## src/rtl/result_overlay.sv

```systemverilog
// Result overlay: debounced recognition code picks an icon, fetched from an external ROM and keyed over the LCD stream.
// Latency: 3 pixel clocks from pixel input to pixel_data, fixed, no bubbles.
// Backpressure: none; one pixel per clock in and out. Optional ring around the icon: define RESULT_BORDER_EN.
module result_overlay #(
  parameter int                DATA_W        = 24,
  parameter int                CODE_W        = 6,
  parameter int                NUM_ICONS     = 7,
  parameter int                SEL_W         = 3,
  parameter int                ICON_W        = 100,
  parameter int                ICON_H        = 100,
  parameter int                ICON_X        = 700,
  parameter int                ICON_Y        = 0,
  parameter int                ADDR_W        = 14,
  parameter int                STABLE_FRAMES = 3,
  parameter logic [DATA_W-1:0] KEY_COLOR     = 24'hFF00FF,
  parameter int                BORDER_W      = 2,
  parameter logic [DATA_W-1:0] BORDER_COLOR  = 24'hFFFFFF
) (
  input  logic              pixel_clk,
  input  logic              sys_rst_p,
  input  logic              overlay_en,
  input  logic [11:0]       pixel_xpos,
  input  logic [11:0]       pixel_ypos,
  input  logic [DATA_W-1:0] lcd_data,
  input  logic [CODE_W-1:0] sdata,
  output logic              rom_rd_en,
  output logic [SEL_W-1:0]  rom_sel,
  output logic [ADDR_W-1:0] rom_addr,
  input  logic [DATA_W-1:0] rom_rdata,
  output logic [DATA_W-1:0] pixel_data,
  output logic [SEL_W-1:0]  shown_sel
);

  localparam logic [11:0]      X_LO     = 12'(ICON_X);
  localparam logic [11:0]      X_HI     = 12'(ICON_X + ICON_W);
  localparam logic [11:0]      Y_LO     = 12'(ICON_Y);
  localparam logic [11:0]      Y_HI     = 12'(ICON_Y + ICON_H);
  localparam logic [3:0]       STABLE_C = 4'(STABLE_FRAMES);
  localparam logic [SEL_W-1:0] NONE_SEL = SEL_W'(NUM_ICONS - 1);

  // frame-synchronous state
  logic              r_origin_d;
  logic              r_en_q;
  logic [SEL_W-1:0]  r_cand;
  logic [3:0]        r_cnt;
  logic [SEL_W-1:0]  r_shown;
  // pipeline
  logic              r_rd_en;
  logic [SEL_W-1:0]  r_sel;
  logic [ADDR_W-1:0] r_addr;
  logic              r_draw1, r_draw2;
  logic [DATA_W-1:0] r_lcd1, r_lcd2;
  logic [DATA_W-1:0] r_pix;

  logic              w_origin, w_fs, w_in_win, w_en_eff, w_draw0;
  logic [SEL_W-1:0]  w_map, w_shown_next, w_sel_eff;
  logic [3:0]        w_cnt_next;
  logic [11:0]       w_dx, w_dy;
  logic [ADDR_W-1:0] w_addr;
  logic [DATA_W-1:0] w_pix_next;

  assign w_origin = (pixel_xpos == 12'd0) && (pixel_ypos == 12'd0);
  assign w_fs     = w_origin && !r_origin_d;

  // Out-of-range codes all land on the "none" icon.
  assign w_map = (int'(sdata) < NUM_ICONS - 1) ? SEL_W'(sdata) : NONE_SEL;

  assign w_cnt_next   = (w_map != r_cand) ? 4'd1 :
                        (r_cnt == STABLE_C) ? r_cnt : r_cnt + 4'd1;
  assign w_shown_next = (w_cnt_next == STABLE_C) ? w_map : r_shown;

  // The fs pixel itself already uses the freshly latched enable and icon.
  assign w_en_eff  = w_fs ? overlay_en : r_en_q;
  assign w_sel_eff = w_fs ? w_shown_next : r_shown;

  assign w_in_win = (pixel_xpos >= X_LO) && (pixel_xpos < X_HI) &&
                    (pixel_ypos >= Y_LO) && (pixel_ypos < Y_HI);
  assign w_draw0  = w_in_win && w_en_eff;

  assign w_dx   = pixel_xpos - X_LO;
  assign w_dy   = pixel_ypos - Y_LO;
  assign w_addr = ADDR_W'(w_dy) * ADDR_W'(ICON_W) + ADDR_W'(w_dx);

`ifdef RESULT_BORDER_EN
  // Signed compares: the ring may extend past coordinate 0 when the icon sits at an edge.
  localparam logic signed [13:0] RX_LO = 14'(ICON_X - BORDER_W);
  localparam logic signed [13:0] RX_HI = 14'(ICON_X + ICON_W + BORDER_W);
  localparam logic signed [13:0] RY_LO = 14'(ICON_Y - BORDER_W);
  localparam logic signed [13:0] RY_HI = 14'(ICON_Y + ICON_H + BORDER_W);

  logic        r_ring1, r_ring2;
  logic        w_ring0;
  logic signed [13:0] w_xs, w_ys;

  assign w_xs    = $signed({2'b00, pixel_xpos});
  assign w_ys    = $signed({2'b00, pixel_ypos});
  assign w_ring0 = w_en_eff && !w_in_win &&
                   (w_xs >= RX_LO) && (w_xs < RX_HI) &&
                   (w_ys >= RY_LO) && (w_ys < RY_HI);

  // ring flag travels alongside the window flag
  always_ff @(posedge pixel_clk) begin
    if (sys_rst_p) begin
      r_ring1 <= 1'b0;
      r_ring2 <= 1'b0;
    end else begin
      r_ring1 <= w_ring0;
      r_ring2 <= r_ring1;
    end
  end

  // compositing: opaque icon pixel, else ring, else live pixel
  always_comb begin
    w_pix_next = r_lcd2;
    if (r_draw2 && (rom_rdata != KEY_COLOR)) w_pix_next = rom_rdata;
    else if (r_ring2)                         w_pix_next = BORDER_COLOR;
  end
`else
  // compositing: opaque icon pixel, else live pixel
  always_comb begin
    w_pix_next = r_lcd2;
    if (r_draw2 && (rom_rdata != KEY_COLOR)) w_pix_next = rom_rdata;
  end
`endif

  // frame-start edge detect, debounce and enable latch, all updated only at fs
  always_ff @(posedge pixel_clk) begin
    if (sys_rst_p) begin
      r_origin_d <= 1'b0;
      r_en_q     <= 1'b0;
      r_cand     <= NONE_SEL;
      r_cnt      <= 4'd0;
      r_shown    <= NONE_SEL;
    end else begin
      r_origin_d <= w_origin;
      if (w_fs) begin
        r_en_q  <= overlay_en;
        r_cand  <= w_map;
        r_cnt   <= w_cnt_next;
        r_shown <= w_shown_next;
      end
    end
  end

  // stages 0..2: ROM request, data alignment, composited output
  always_ff @(posedge pixel_clk) begin
    if (sys_rst_p) begin
      r_rd_en <= 1'b0;
      r_sel   <= NONE_SEL;
      r_addr  <= '0;
      r_draw1 <= 1'b0;
      r_draw2 <= 1'b0;
      r_lcd1  <= '0;
      r_lcd2  <= '0;
      r_pix   <= '0;
    end else begin
      r_rd_en <= w_draw0;
      r_sel   <= w_sel_eff;
      if (w_in_win) r_addr <= w_addr;
      r_draw1 <= w_draw0;
      r_draw2 <= r_draw1;
      r_lcd1  <= lcd_data;
      r_lcd2  <= r_lcd1;
      r_pix   <= w_pix_next;
    end
  end

  assign rom_rd_en  = r_rd_en;
  assign rom_sel    = r_sel;
  assign rom_addr   = r_addr;
  assign pixel_data = r_pix;
  assign shown_sel  = r_shown;

endmodule

```

## config.mk

```make
export PLATFORM = asap7
export DESIGN_NAME = result_overlay
export DESIGN_NICKNAME = d
export VERILOG_FILES = /design/src/rtl/result_overlay.sv
export SDC_FILE = /design/constraint.sdc
export NUM_CORES = 1
export LEC_CHECK = 0
export ABC_AREA = 0
export ABC_CLOCK_PERIOD_IN_PS = 510
export BUFFER_PORTS_ARGS = -buffer_cell BUFx2_ASAP7_75t_R
export CORE_MARGIN = 1
export CORE_UTILIZATION = 56
export CORNER = BC
export CTS_CLUSTER_DIAMETER = 15
export CTS_CLUSTER_SIZE = 14
export DETAILED_ROUTE_END_ITERATION = 7
export GPL_TIMING_DRIVEN = 1
export HOLD_SLACK_MARGIN = 5.0
export PLACE_DENSITY_LB_ADDON = 0.1
export SYNTH_ARGS = -nofsm -noshare
export SYNTH_HDL_FRONTEND = slang
export SYNTH_SLANG_ARGS = --single-unit
```

## constraint.sdc

```tcl
# times in ps, capacitances in fF
create_clock -name pixel_clk -period 510 [get_ports pixel_clk]
set_clock_uncertainty 5 [all_clocks]
set_input_delay 76.5 -clock pixel_clk [delete_from_list [all_inputs] [get_ports pixel_clk]]
set_output_delay 76.5 -clock pixel_clk [all_outputs]
set_load 2 [all_outputs]
```

==> flow_summary.json, run 1 <==
{
  "holdWs_ps": 24.9,
  "tightest_slew_ps": 143,
  "start_kind": "primary input",
  "clkTransAtPathRegs_ps": 23,
  "hold_class": "flip-flop to flip-flop",
  "fp.dieW_um": 13.5,
  "syn_area_per_cell_um2": 0.130,
  "regArea_um2": 29.2,
  "routed_via_density": 6.50,
  "ant_nets": 0,
  "antenna_cells": 0,
  "drv_cap": 0,
  "core.rowCount": 42,
  "die_h_um": 13.5,
  "wirelength_um": 1300,
  "ys_ff_latch": 100,
  "track_usage": 0.0900,
  "wire_per_inst_um": 1.70,
  "grt_use_m4": 0.0360,
  "postCtsSetupBuffers": 0,
  "boundaryPins": 126,
  "criticalPathCategory": "primary input to flip-flop",
  "dr.pass1.iters": 3,
  "fill_cells": 689,
  "finalHoldViolCount": 0,
  "grt_util_m2": 0.200,
  "die_area_um2": 183,
  "drc_errors": 0,
  "clockRootBuffer": "BUFx4",
  "start_util": 0.573,
  "ys_warn_count": 1,
  "layout_common_cells": "BUFx2 (125), DFFHQNx1 (100), INVx1 (80), NAND2x1 (55), OA211x2 (44)",
  "top_usage_layer": "M2",
  "synth_flop_cell": "DFFHQNx1",
  "rsz0062_at_grt": "no",
  "clock_latency_ps": 50,
  "seq_area_frac_synth": 0.392,
  "grt_overflow_total": 0,
  "io_buffer_count": 125,
  "post_cts_resized": 0,
  "maxSlewHeadroom": 0.553,
  "grt_pass1_wl_um": 2090,
  "crit_fanout": 11,
  "finalCritPeriodShare": 0.849,
  "dp.final_hpwl_um": 1040,
  "synthArstFlopShare": 0,
  "peakVddDrop_mv": 2.46,
  "drive_above_1_share": 0.452,
  "syn_area_um2": 74.4,
  "setup_tns_ps": 0,
  "vias": 4982,
  "slew_viol_final": 0,
  "cts_tree": "built",
  "crit_path_end_kind": "flip-flop",
  "cts.sinks": 100,
  "placed_cells": 750,
  "cp.required_ps": 546,
  "syn_inst": 573,
  "nNetsFinal": 764,
  "coreArea_um2": 130,
  "crit_arrival_ps": 469,
  "clock_path_buffers": 2,
  "stdcell_count": 766,
  "gp_congestion": 0.549,
  "syn-num-nets": 660,
  "powerDensity_nw_per_um2": 8000,
  "multi_input_area_um2": 38.7,
  "power_mw": 0.685,
  "period_needed_ps": 433,
  "pre_cts_slack_ps": 19.9,
  "grt_max_degree": 66,
  "initialDrtViolationCount": 89,
  "setup_viol": 0,
  "status": "finished clean",
  "power_leakage_nw": 56.4,
  "clock.fmax_mhz": 2310,
  "clock_tree.htree_level_count": 3,
  "synthDistinctLibCells": 37,
  "layout_commonest_cell": "BUFx2",
  "area_growth_pct": 15.2,
  "cts-buffers-inserted": 9,
  "grt_pass1_vias": 4740,
  "cts_hold_buf": 0,
  "m3_usage": 0.169,
  "setup_slack_ps": 77.0
}
==> logic make-up after synthesis <==
group,after synthesis,synth area share
xor+xnor,42,0.0914
flops,100,0.392
simple gates,194,0.237
buf+inv,116,0.0874
fa+ha+maj,14,0.0306
compound gates,107,0.162
==> layer usage <==
metal / vias up / wire length (um)
M5: 0 / 75
M4: 78 / 132
M6: 0 / 0
M7: - / 0
M3: 269 / 608
M1: 2047 / -
M2: 2588 / 487
==> worst max-delay path: stages <==
cell and delay (ps):
BUFx2 24, INVx2 14, OR3x1 24, AND2x2 16, XNOR2x2 20, FAx1 28
AO31x2 26, AO33x2 24, INVx1 10, FAx1 32, OR2x2 25, AO21x1 11
AND4x1 23, XNOR2x2 31, AO221x1 22, OA21x2 13, NAND2x1 11, XNOR2x2 27
OAI21x1 8
==> sequential cells by signal (all words and copies together), names as in the netlist <==
register and count:
r_lcd2 24, r_draw1 1, r_origin_d 1, r_cnt 4
pixel_data 24, rom_sel 3, r_draw2 1, r_cand 3
r_en_q 1, r_lcd1 24, rom_addr 14
==> stage by stage <==
stage,utilization,area [um^2]
CTS,0.660,85.7
finish,0.660,85.7
global route,0.660,85.7
global placement,0.641,83.3
floorplan,-,74.4
detailed placement,0.641,83.3
==> power by group <==
part,leakage (nW),switching (mW),internal [mW]
Combinational,38.6,0.0842,0.105
Sequential,16.1,0.00337,0.300
Clock,1.69,0.110,0.0825
==> path summary, 6_finish.rpt <==
kind	startpoint	endpoint	slack, ps	depth (start not counted)
worst max-delay path	pixel_ypos[1]	rom_addr[12]$_SDFFE_PP0P_	77	19
worst min register to register	r_lcd1[9]$_SDFF_PP0_	r_lcd2[9]$_SDFF_PP0_	25	1
worst max register to register	r_draw2$_SDFF_PP0_	pixel_data[0]$_SDFF_PP0_	296	4
worst min-delay path	r_lcd1[9]$_SDFF_PP0_	r_lcd2[9]$_SDFF_PP0_	25	1
==> layout make-up <==
type / instances / share of cell area
Multi-Input combinational cell: 357 / 0.452
Sequential cell: 100 / 0.340
Timing Repair Buffer: 128 / 0.109
Inverter: 81 / 0.0415
Tap cell: 84 / 0.0286
Clock buffer: 11 / 0.0172
Clock inverter: 5 / 0.0114
==> synth_stat cells, drive strengths merged (3+ instances only) <==
library cell / count / share of area
AND2: 37 / 0.046
AND3: 15 / 0.018
AND4: 4 / 0.0055
AO21: 30 / 0.035
AO221: 3 / 0.0059
AOI21: 4 / 0.0063
BUF: 35 / 0.040
DFFHQN: 100 / 0.39
FA: 6 / 0.016
INV: 81 / 0.048
MAJ: 8 / 0.014
NAND2: 55 / 0.065
NOR2: 31 / 0.036
OA21: 11 / 0.015
OA211: 44 / 0.069
OAI21: 5 / 0.0078
OR2: 21 / 0.025
OR3: 15 / 0.018
OR4: 10 / 0.014
XNOR2: 34 / 0.074
XOR2: 8 / 0.017
No activity file was read; power rests on OpenSTA's default activity.
==> inputs of run 2 (changes only) <==
--- a/config.mk
+++ b/config.mk
@@ -6,10 +6,10 @@
 export NUM_CORES = 1
 export LEC_CHECK = 0
 export ABC_AREA = 0
-export ABC_CLOCK_PERIOD_IN_PS = 510
+export ABC_CLOCK_PERIOD_IN_PS = 360
 export BUFFER_PORTS_ARGS = -buffer_cell BUFx2_ASAP7_75t_R
 export CORE_MARGIN = 1
-export CORE_UTILIZATION = 56
+export CORE_UTILIZATION = 50
 export CORNER = BC
 export CTS_CLUSTER_DIAMETER = 15
 export CTS_CLUSTER_SIZE = 14
==> constraint.sdc (replaced) <==
# times in ps, capacitances in fF
create_clock -name pixel_clk -period 360 [get_ports pixel_clk]
set_clock_uncertainty 5 [all_clocks]
set_input_delay 54 -clock pixel_clk [delete_from_list [all_inputs] [get_ports pixel_clk]]
set_output_delay 54 -clock pixel_clk [all_outputs]
set_load 2 [all_outputs]
==> run 2 against run 1 <==
  * Global-route usage decreased by 0.32 points
  * Wire length rose by 7.4%
  * Worst setup slack worse by 76 ps
  * Die area up 10%
  * Count of clock-buffer cells in the layout unchanged
  * Sequential power grew 41%
  * Clock power increased by 42%
  * Non-clock buffer count grew 68
==> flow_summary.json, run 2 (same netlist as run 1, synthesis figures left out) <==
{
  "p_int_mw": 0.729,
  "post_dp_cell_area_um2": 87.6,
  "fin_area_um2": 92.3,
  "start_kind": "primary input",
  "clock_latency_ps": 50,
  "dp.final_hpwl_um": 1120,
  "crit_path_frequent_cell": "XNOR2x2",
  "drc_errors": 0,
  "path_cells": "BUFx4f > INVx2 > AO21x1 > AND2x2 > XNOR2x2 > FAx1 > AO31x2 > AO33x2 > INVx2 > FAx1 > OR2x2 > AO21x1 > AND4x1 > XNOR2x2 > AO221x1 > OA21x2 > NAND2x1 > XNOR2x2 > OAI21x1",
  "powerDensity_nw_per_um2": 11100,
  "criticalPathCategory": "primary input to flip-flop",
  "boundaryPins": 126,
  "startpoint": "pixel_ypos[2]",
  "die_h_um": 14.2,
  "rsz0062_at_grt": "yes",
  "setup_viol": 0,
  "p_seq_frac": 0.422,
  "critical_path.endpoint": "rom_addr[12]$_SDFFE_PP0P_",
  "power_leakage_nw": 61.7,
  "maxSlewHeadroom": 0.591,
  "tightest_slew_ps": 131,
  "slowest_delay_ps": 29,
  "initialDrtViolationCount": 74,
  "wirelength_um": 1400,
  "grt_pass1_vias": 5049,
  "timing.rr.end": "rom_sel[0]$_SDFFE_PP0P_",
  "fp.dieW_um": 14.2,
  "io_buffer_count": 125,
  "cp_slowest_cell": "XNOR2x2",
  "period_needed_ps": 359,
  "clkPwrFrac": 0.269,
  "crit_arrival_ps": 395,
  "cts_tree": "built",
  "reg2reg_slack_ps": 156,
  "hold_class": "primary input to flip-flop",
  "grt_overflow_total": 0,
  "cts-buffers-inserted": 9,
  "clock_tree.htree_level_count": 3,
  "track_usage": 0.0868,
  "coreArea_um2": 144,
  "drive_above_1_share": 0.505,
  "wire_per_inst_um": 1.67,
  "comb_power_share": 0.309,
  "crit_path_end_kind": "flip-flop",
  "drv_cap": 0,
  "grt_max_degree": 56,
  "gp_congestion": 0.550,
  "slew_viol_final": 0,
  "clkTransAtPathRegs_ps": 22,
  "path_depth": 19,
  "switching_share": 0.285,
  "finalCritPeriodShare": 0.997,
  "start_util": 0.515,
  "grt_pass1_wl_um": 2220,
  "core.rowCount": 44,
  "peakVddDrop_mv": 2.93,
  "vias": 5204,
  "ant_nets": 0,
  "routed_via_density": 6.21,
  "reg2reg_depth": 6,
  "die_area_um2": 202,
  "rr_startpoint": "r_cand[2]$_SDFFE_PP1P_",
  "status": "finished clean",
  "clockRootBuffer": "BUFx4",
  "setup_tns_ps": 0,
  "cp_top_family": "compound AO/OA/AOI/OAI gates",
  "area_growth_pct": 24.1,
  "p_sw_mw": 0.291,
  "cp.required_ps": 397,
  "cp.buffers_inverters": 3,
  "crit_fanout": 4,
  "dr.pass1.iters": 3,
  "finalHoldViolCount": 0,
  "layout_common_cells": "BUFx2 (137), DFFHQNx1 (100), INVx1 (77), NAND2x1 (55), BUFx3 (55)",
  "cts.sinks": 100,
  "layout_commonest_cell": "BUFx2",
  "antenna_cells": 0,
  "nNetsFinal": 832,
  "clock.fmax_mhz": 2790,
  "clock_path_buffers": 2
}
run 2: changes by cell type in the layout (fill, tap and decap cells not counted):
cell	previous run	this run
BUFx3	3	55
BUFx12f	0	2
INVx8	1	0
INVx3	1	3
INVx1	80	77
BUFx4f	1	3
CKINVDCx5p33	2	1
INVx2	1	2
CKINVDCx6p67	0	2
BUFx2	125	137
run 2: per-stage QoR:
step / total power, mW / hold slack (ps) / setup slack, ps / cells / utilization
final: 1.02 / 8.41 / 1.04 / 838 / 0.639
after global routing: 1.05 / 5.14 / -5.31 / 838 / 0.639
after CTS: 1.02 / 6.29 / 0.102 / 823 / 0.630
after detailed placement: 0.753 / 28.0 / -68.9 / 802 / 0.607
after global placement: 0.749 / 27.8 / -59.2 / 802 / 0.607
after floorplan: 0.678 / 27.8 / -57.8 / 573 / -
run 2: how the worst min path moves through the flow:
stage,startpoint,to,slack (ps),cells past startpoint
floorplan,r_lcd1[10]$_SDFF_PP0_,r_lcd2[10]$_SDFF_PP0_,28,1
global route,lcd_data[0],r_lcd1[0]$_SDFF_PP0_,5,2
global placement,r_lcd1[19]$_SDFF_PP0_,r_lcd2[19]$_SDFF_PP0_,28,1
CTS,lcd_data[6],r_lcd1[6]$_SDFF_PP0_,6,2
detailed placement,r_lcd1[23]$_SDFF_PP0_,r_lcd2[23]$_SDFF_PP0_,28,1
finish,lcd_data[19],r_lcd1[19]$_SDFF_PP0_,8,2
run 2: area by class of cell:
type / instances / area, um^2
Fill cell: 788 / 52.0
Timing Repair Buffer: 196 / 15.6
Tap cell: 88 / 2.57
Multi-Input combinational cell: 357 / 38.7
Inverter: 81 / 3.63
Clock inverter: 5 / 1.21
Clock buffer: 11 / 1.47
Sequential cell: 100 / 29.2
run 2: repair_timing:
| action | in CTS | in global routing |
|---|---|---|
| setup buffers | 5 | 0 |
| hold buffers | 0 | 15 |
| resized for setup | 11 | 4 |
| endpoints found under the setup margin | 2 | 2 |
| pin swaps | 15 | 7 |
| hold endpoints to repair | 0 | 15 |
run 2: routing by layer:
metal | track usage | up-vias | routed length, um
M1 | - | 2181 | -
M2 | 0.188 | 2697 | 545
M3 | 0.170 | 242 | 661
M4 | 0.0245 | 84 | 109
M5 | 0.0416 | 0 | 83
M6 | 0 | 0 | 0
M7 | 0 | - | 0
run 2: power groups by stage:
| stage | Sequential [mW] | Combinational [mW] | Clock [mW] |
|---|---|---|---|
| 6_report | 0.430 | 0.315 | 0.275 |
| 5_1_grt | 0.431 | 0.327 | 0.290 |
| 4_1_cts | 0.430 | 0.311 | 0.277 |
| 3_5_place_dp | 0.447 | 0.306 | 0 |
| 3_3_place_gp | 0.447 | 0.302 | 0 |
| 2_1_floorplan | 0.447 | 0.231 | 0 |
run 2: worst register-to-register path: stages, from the launching register on:
cell and delay [ps]:
DFFHQNx1 45, XOR2x2 27, AND3x1 29, INVx1 11
OR5x1 49, NAND2x1 13, OA211x2 20
==> inputs of run 3 (changes only) <==
--- a/config.mk
+++ b/config.mk
@@ -17,6 +17,7 @@
 export GPL_TIMING_DRIVEN = 1
 export HOLD_SLACK_MARGIN = 5.0
 export PLACE_DENSITY_LB_ADDON = 0.1
+export RECOVER_POWER = 25
 export SYNTH_ARGS = -nofsm -noshare
 export SYNTH_HDL_FRONTEND = slang
 export SYNTH_SLANG_ARGS = --single-unit
==> run 3 against run 2 <==
  * Largest power group unchanged
  * Worst setup slack stayed put
  * Core utilization about the same
  * Sequential cell count stayed put
  * Global-route usage did not move
  * Non-clock buffer count did not move
  * Critical path depth did not move
  * Critical endpoint unchanged
  * Wire length stayed put
  * Combinational power about the same
==> flow_summary.json, run 3 (same netlist as run 1, synthesis figures left out) <==
{
  "status": "finished clean",
  "wirelength_um": 1400,
  "peakVddDrop_mv": 2.93,
  "start_util": 0.515,
  "area_growth_pct": 24.1,
  "hold_class": "primary input to flip-flop",
  "io_buffer_count": 125,
  "dr.pass1.iters": 3,
  "rsz0062_at_grt": "yes",
  "vias": 5204,
  "period_needed_ps": 359,
  "crit_arrival_ps": 395,
  "track_usage": 0.0868,
  "crit_path_frequent_cell": "XNOR2x2",
  "die_h_um": 14.2,
  "clock_tree.htree_level_count": 3,
  "clock.fmax_mhz": 2790,
  "drc_errors": 0,
  "routed_via_density": 6.21,
  "start_kind": "primary input",
  "cts_tree": "built",
  "drive_above_1_share": 0.505,
  "slew_viol_final": 0,
  "initialDrtViolationCount": 74,
  "antenna_cells": 0,
  "cts.sinks": 100,
  "drt-m2-wl_um": 545,
  "criticalPathCategory": "primary input to flip-flop",
  "power_leakage_nw": 61.7,
  "slowest_delay_ps": 29,
  "tightest_slew_ps": 156,
  "ant_nets": 0,
  "boundaryPins": 126,
  "core.rowCount": 44,
  "wire_per_inst_um": 1.67,
  "grt_pass1_vias": 5049,
  "clockRootBuffer": "BUFx4",
  "dr_wl_m3_um": 661,
  "coreArea_um2": 144,
  "layout_commonest_cell": "BUFx2",
  "powerDensity_nw_per_um2": 11100,
  "clock_path_buffers": 2,
  "grt_max_degree": 56,
  "gp_congestion": 0.550,
  "clkTransAtPathRegs_ps": 22,
  "nNetsFinal": 832,
  "setup_tns_ps": 0,
  "grt_pass1_wl_um": 2220,
  "dp.final_hpwl_um": 1120,
  "holdWs_ps": 8.41,
  "fp.dieW_um": 14.2,
  "drv_cap": 0,
  "grt_overflow_total": 0,
  "path_cells": "BUFx4f > INVx2 > AO21x1 > AND2x2 > XNOR2x2 > FAx1 > AO31x2 > AO33x2 > INVx2 > FAx1 > OR2x2 > AO21x1 > AND4x1 > XNOR2x2 > AO221x1 > OA21x2 > NAND2x1 > XNOR2x2 > OAI21x1",
  "clock_latency_ps": 50,
  "cts-buffers-inserted": 9,
  "finalHoldViolCount": 0,
  "maxSlewHeadroom": 0.512,
  "die_area_um2": 202,
  "m4WireLength_um": 109,
  "crit_fanout": 4,
  "setup_viol": 0,
  "cp.required_ps": 397,
  "crit_path_end_kind": "flip-flop",
  "layout_common_cells": "BUFx2 (138), DFFHQNx1 (100), INVx1 (77), NAND2x1 (55), BUFx3 (54)",
  "finalCritPeriodShare": 0.997,
  "cp_slowest_cell": "XNOR2x2"
}
run 3: changes by cell type in the layout (fill, tap and decap cells not counted):
cell   previous run  this run
BUFx2           137       138
BUFx3            55        54
run 3: worst max-delay path: cells and delay by family:
kind / cells / cell delay, ps
and+or+nand+nor: 4 / 71
AOI/OAI and AO/OA: 7 / 116
buffers and inverters: 3 / 25
xor gates and xnor gates: 3 / 83
adders and majority gates: 2 / 45
run 3: through the flow:
step	setup WS [ps]	cell area (um^2)	instances	total power [mW]	util
global placement	-59.2	87.6	802	0.749	0.607
floorplan	-57.8	74.6	573	0.678	-
detailed placement	-68.9	87.6	802	0.753	0.607
finish	1.04	92.3	838	1.02	0.639
CTS	0.102	90.9	823	1.02	0.630
global route	-5.31	92.3	838	1.05	0.639
run 3: area by class of cell:
cell class                 instances  area (um^2)
fill                             789         52.1
timing repair buffer             196         15.5
sequential                       100         29.2
clock inverter                     5         1.21
tap                               88         2.57
multi-input combinational        357         38.7
clock buffer                      11         1.47
inverter                          81         3.63
run 3: what timing repair did:
action / in CTS / in global routing
hold endpoints to repair: 0 / 15
setup buffers: 5 / 0
gates cloned: 0 / 0
gates resized for setup: 11 / 4
pin swaps: 15 / 7
hold buffers: 0 / 15
endpoints found under the setup margin: 2 / 2
run 3: power by group:
part	switching (mW)	total, mW	internal, mW
sequential	0.00475	0.430	0.426
clock	0.157	0.275	0.118
combinational	0.129	0.315	0.186
total	0.291	1.02	0.729
run 3: worst paths after layout:
path                                             endpoint  slack [ps]                    from  cells after the start
worst min-delay path                r_lcd1[19]$_SDFF_PP0_           8            lcd_data[19]                      2
worst max register to register    rom_sel[0]$_SDFFE_PP0P_         156  r_cand[2]$_SDFFE_PP1P_                      6
worst max-delay path            rom_addr[12]$_SDFFE_PP0P_           1           pixel_ypos[2]                     19
worst min register to register      r_lcd2[23]$_SDFF_PP0_          25   r_lcd1[23]$_SDFF_PP0_                      1
run 3: metal layers:
layer	part of all wire	track usage
M2	0.39	0.188
M3	0.47	0.170
M4	0.078	0.0245
M5	0.059	0.0416
M6	0	0
M7	0	0
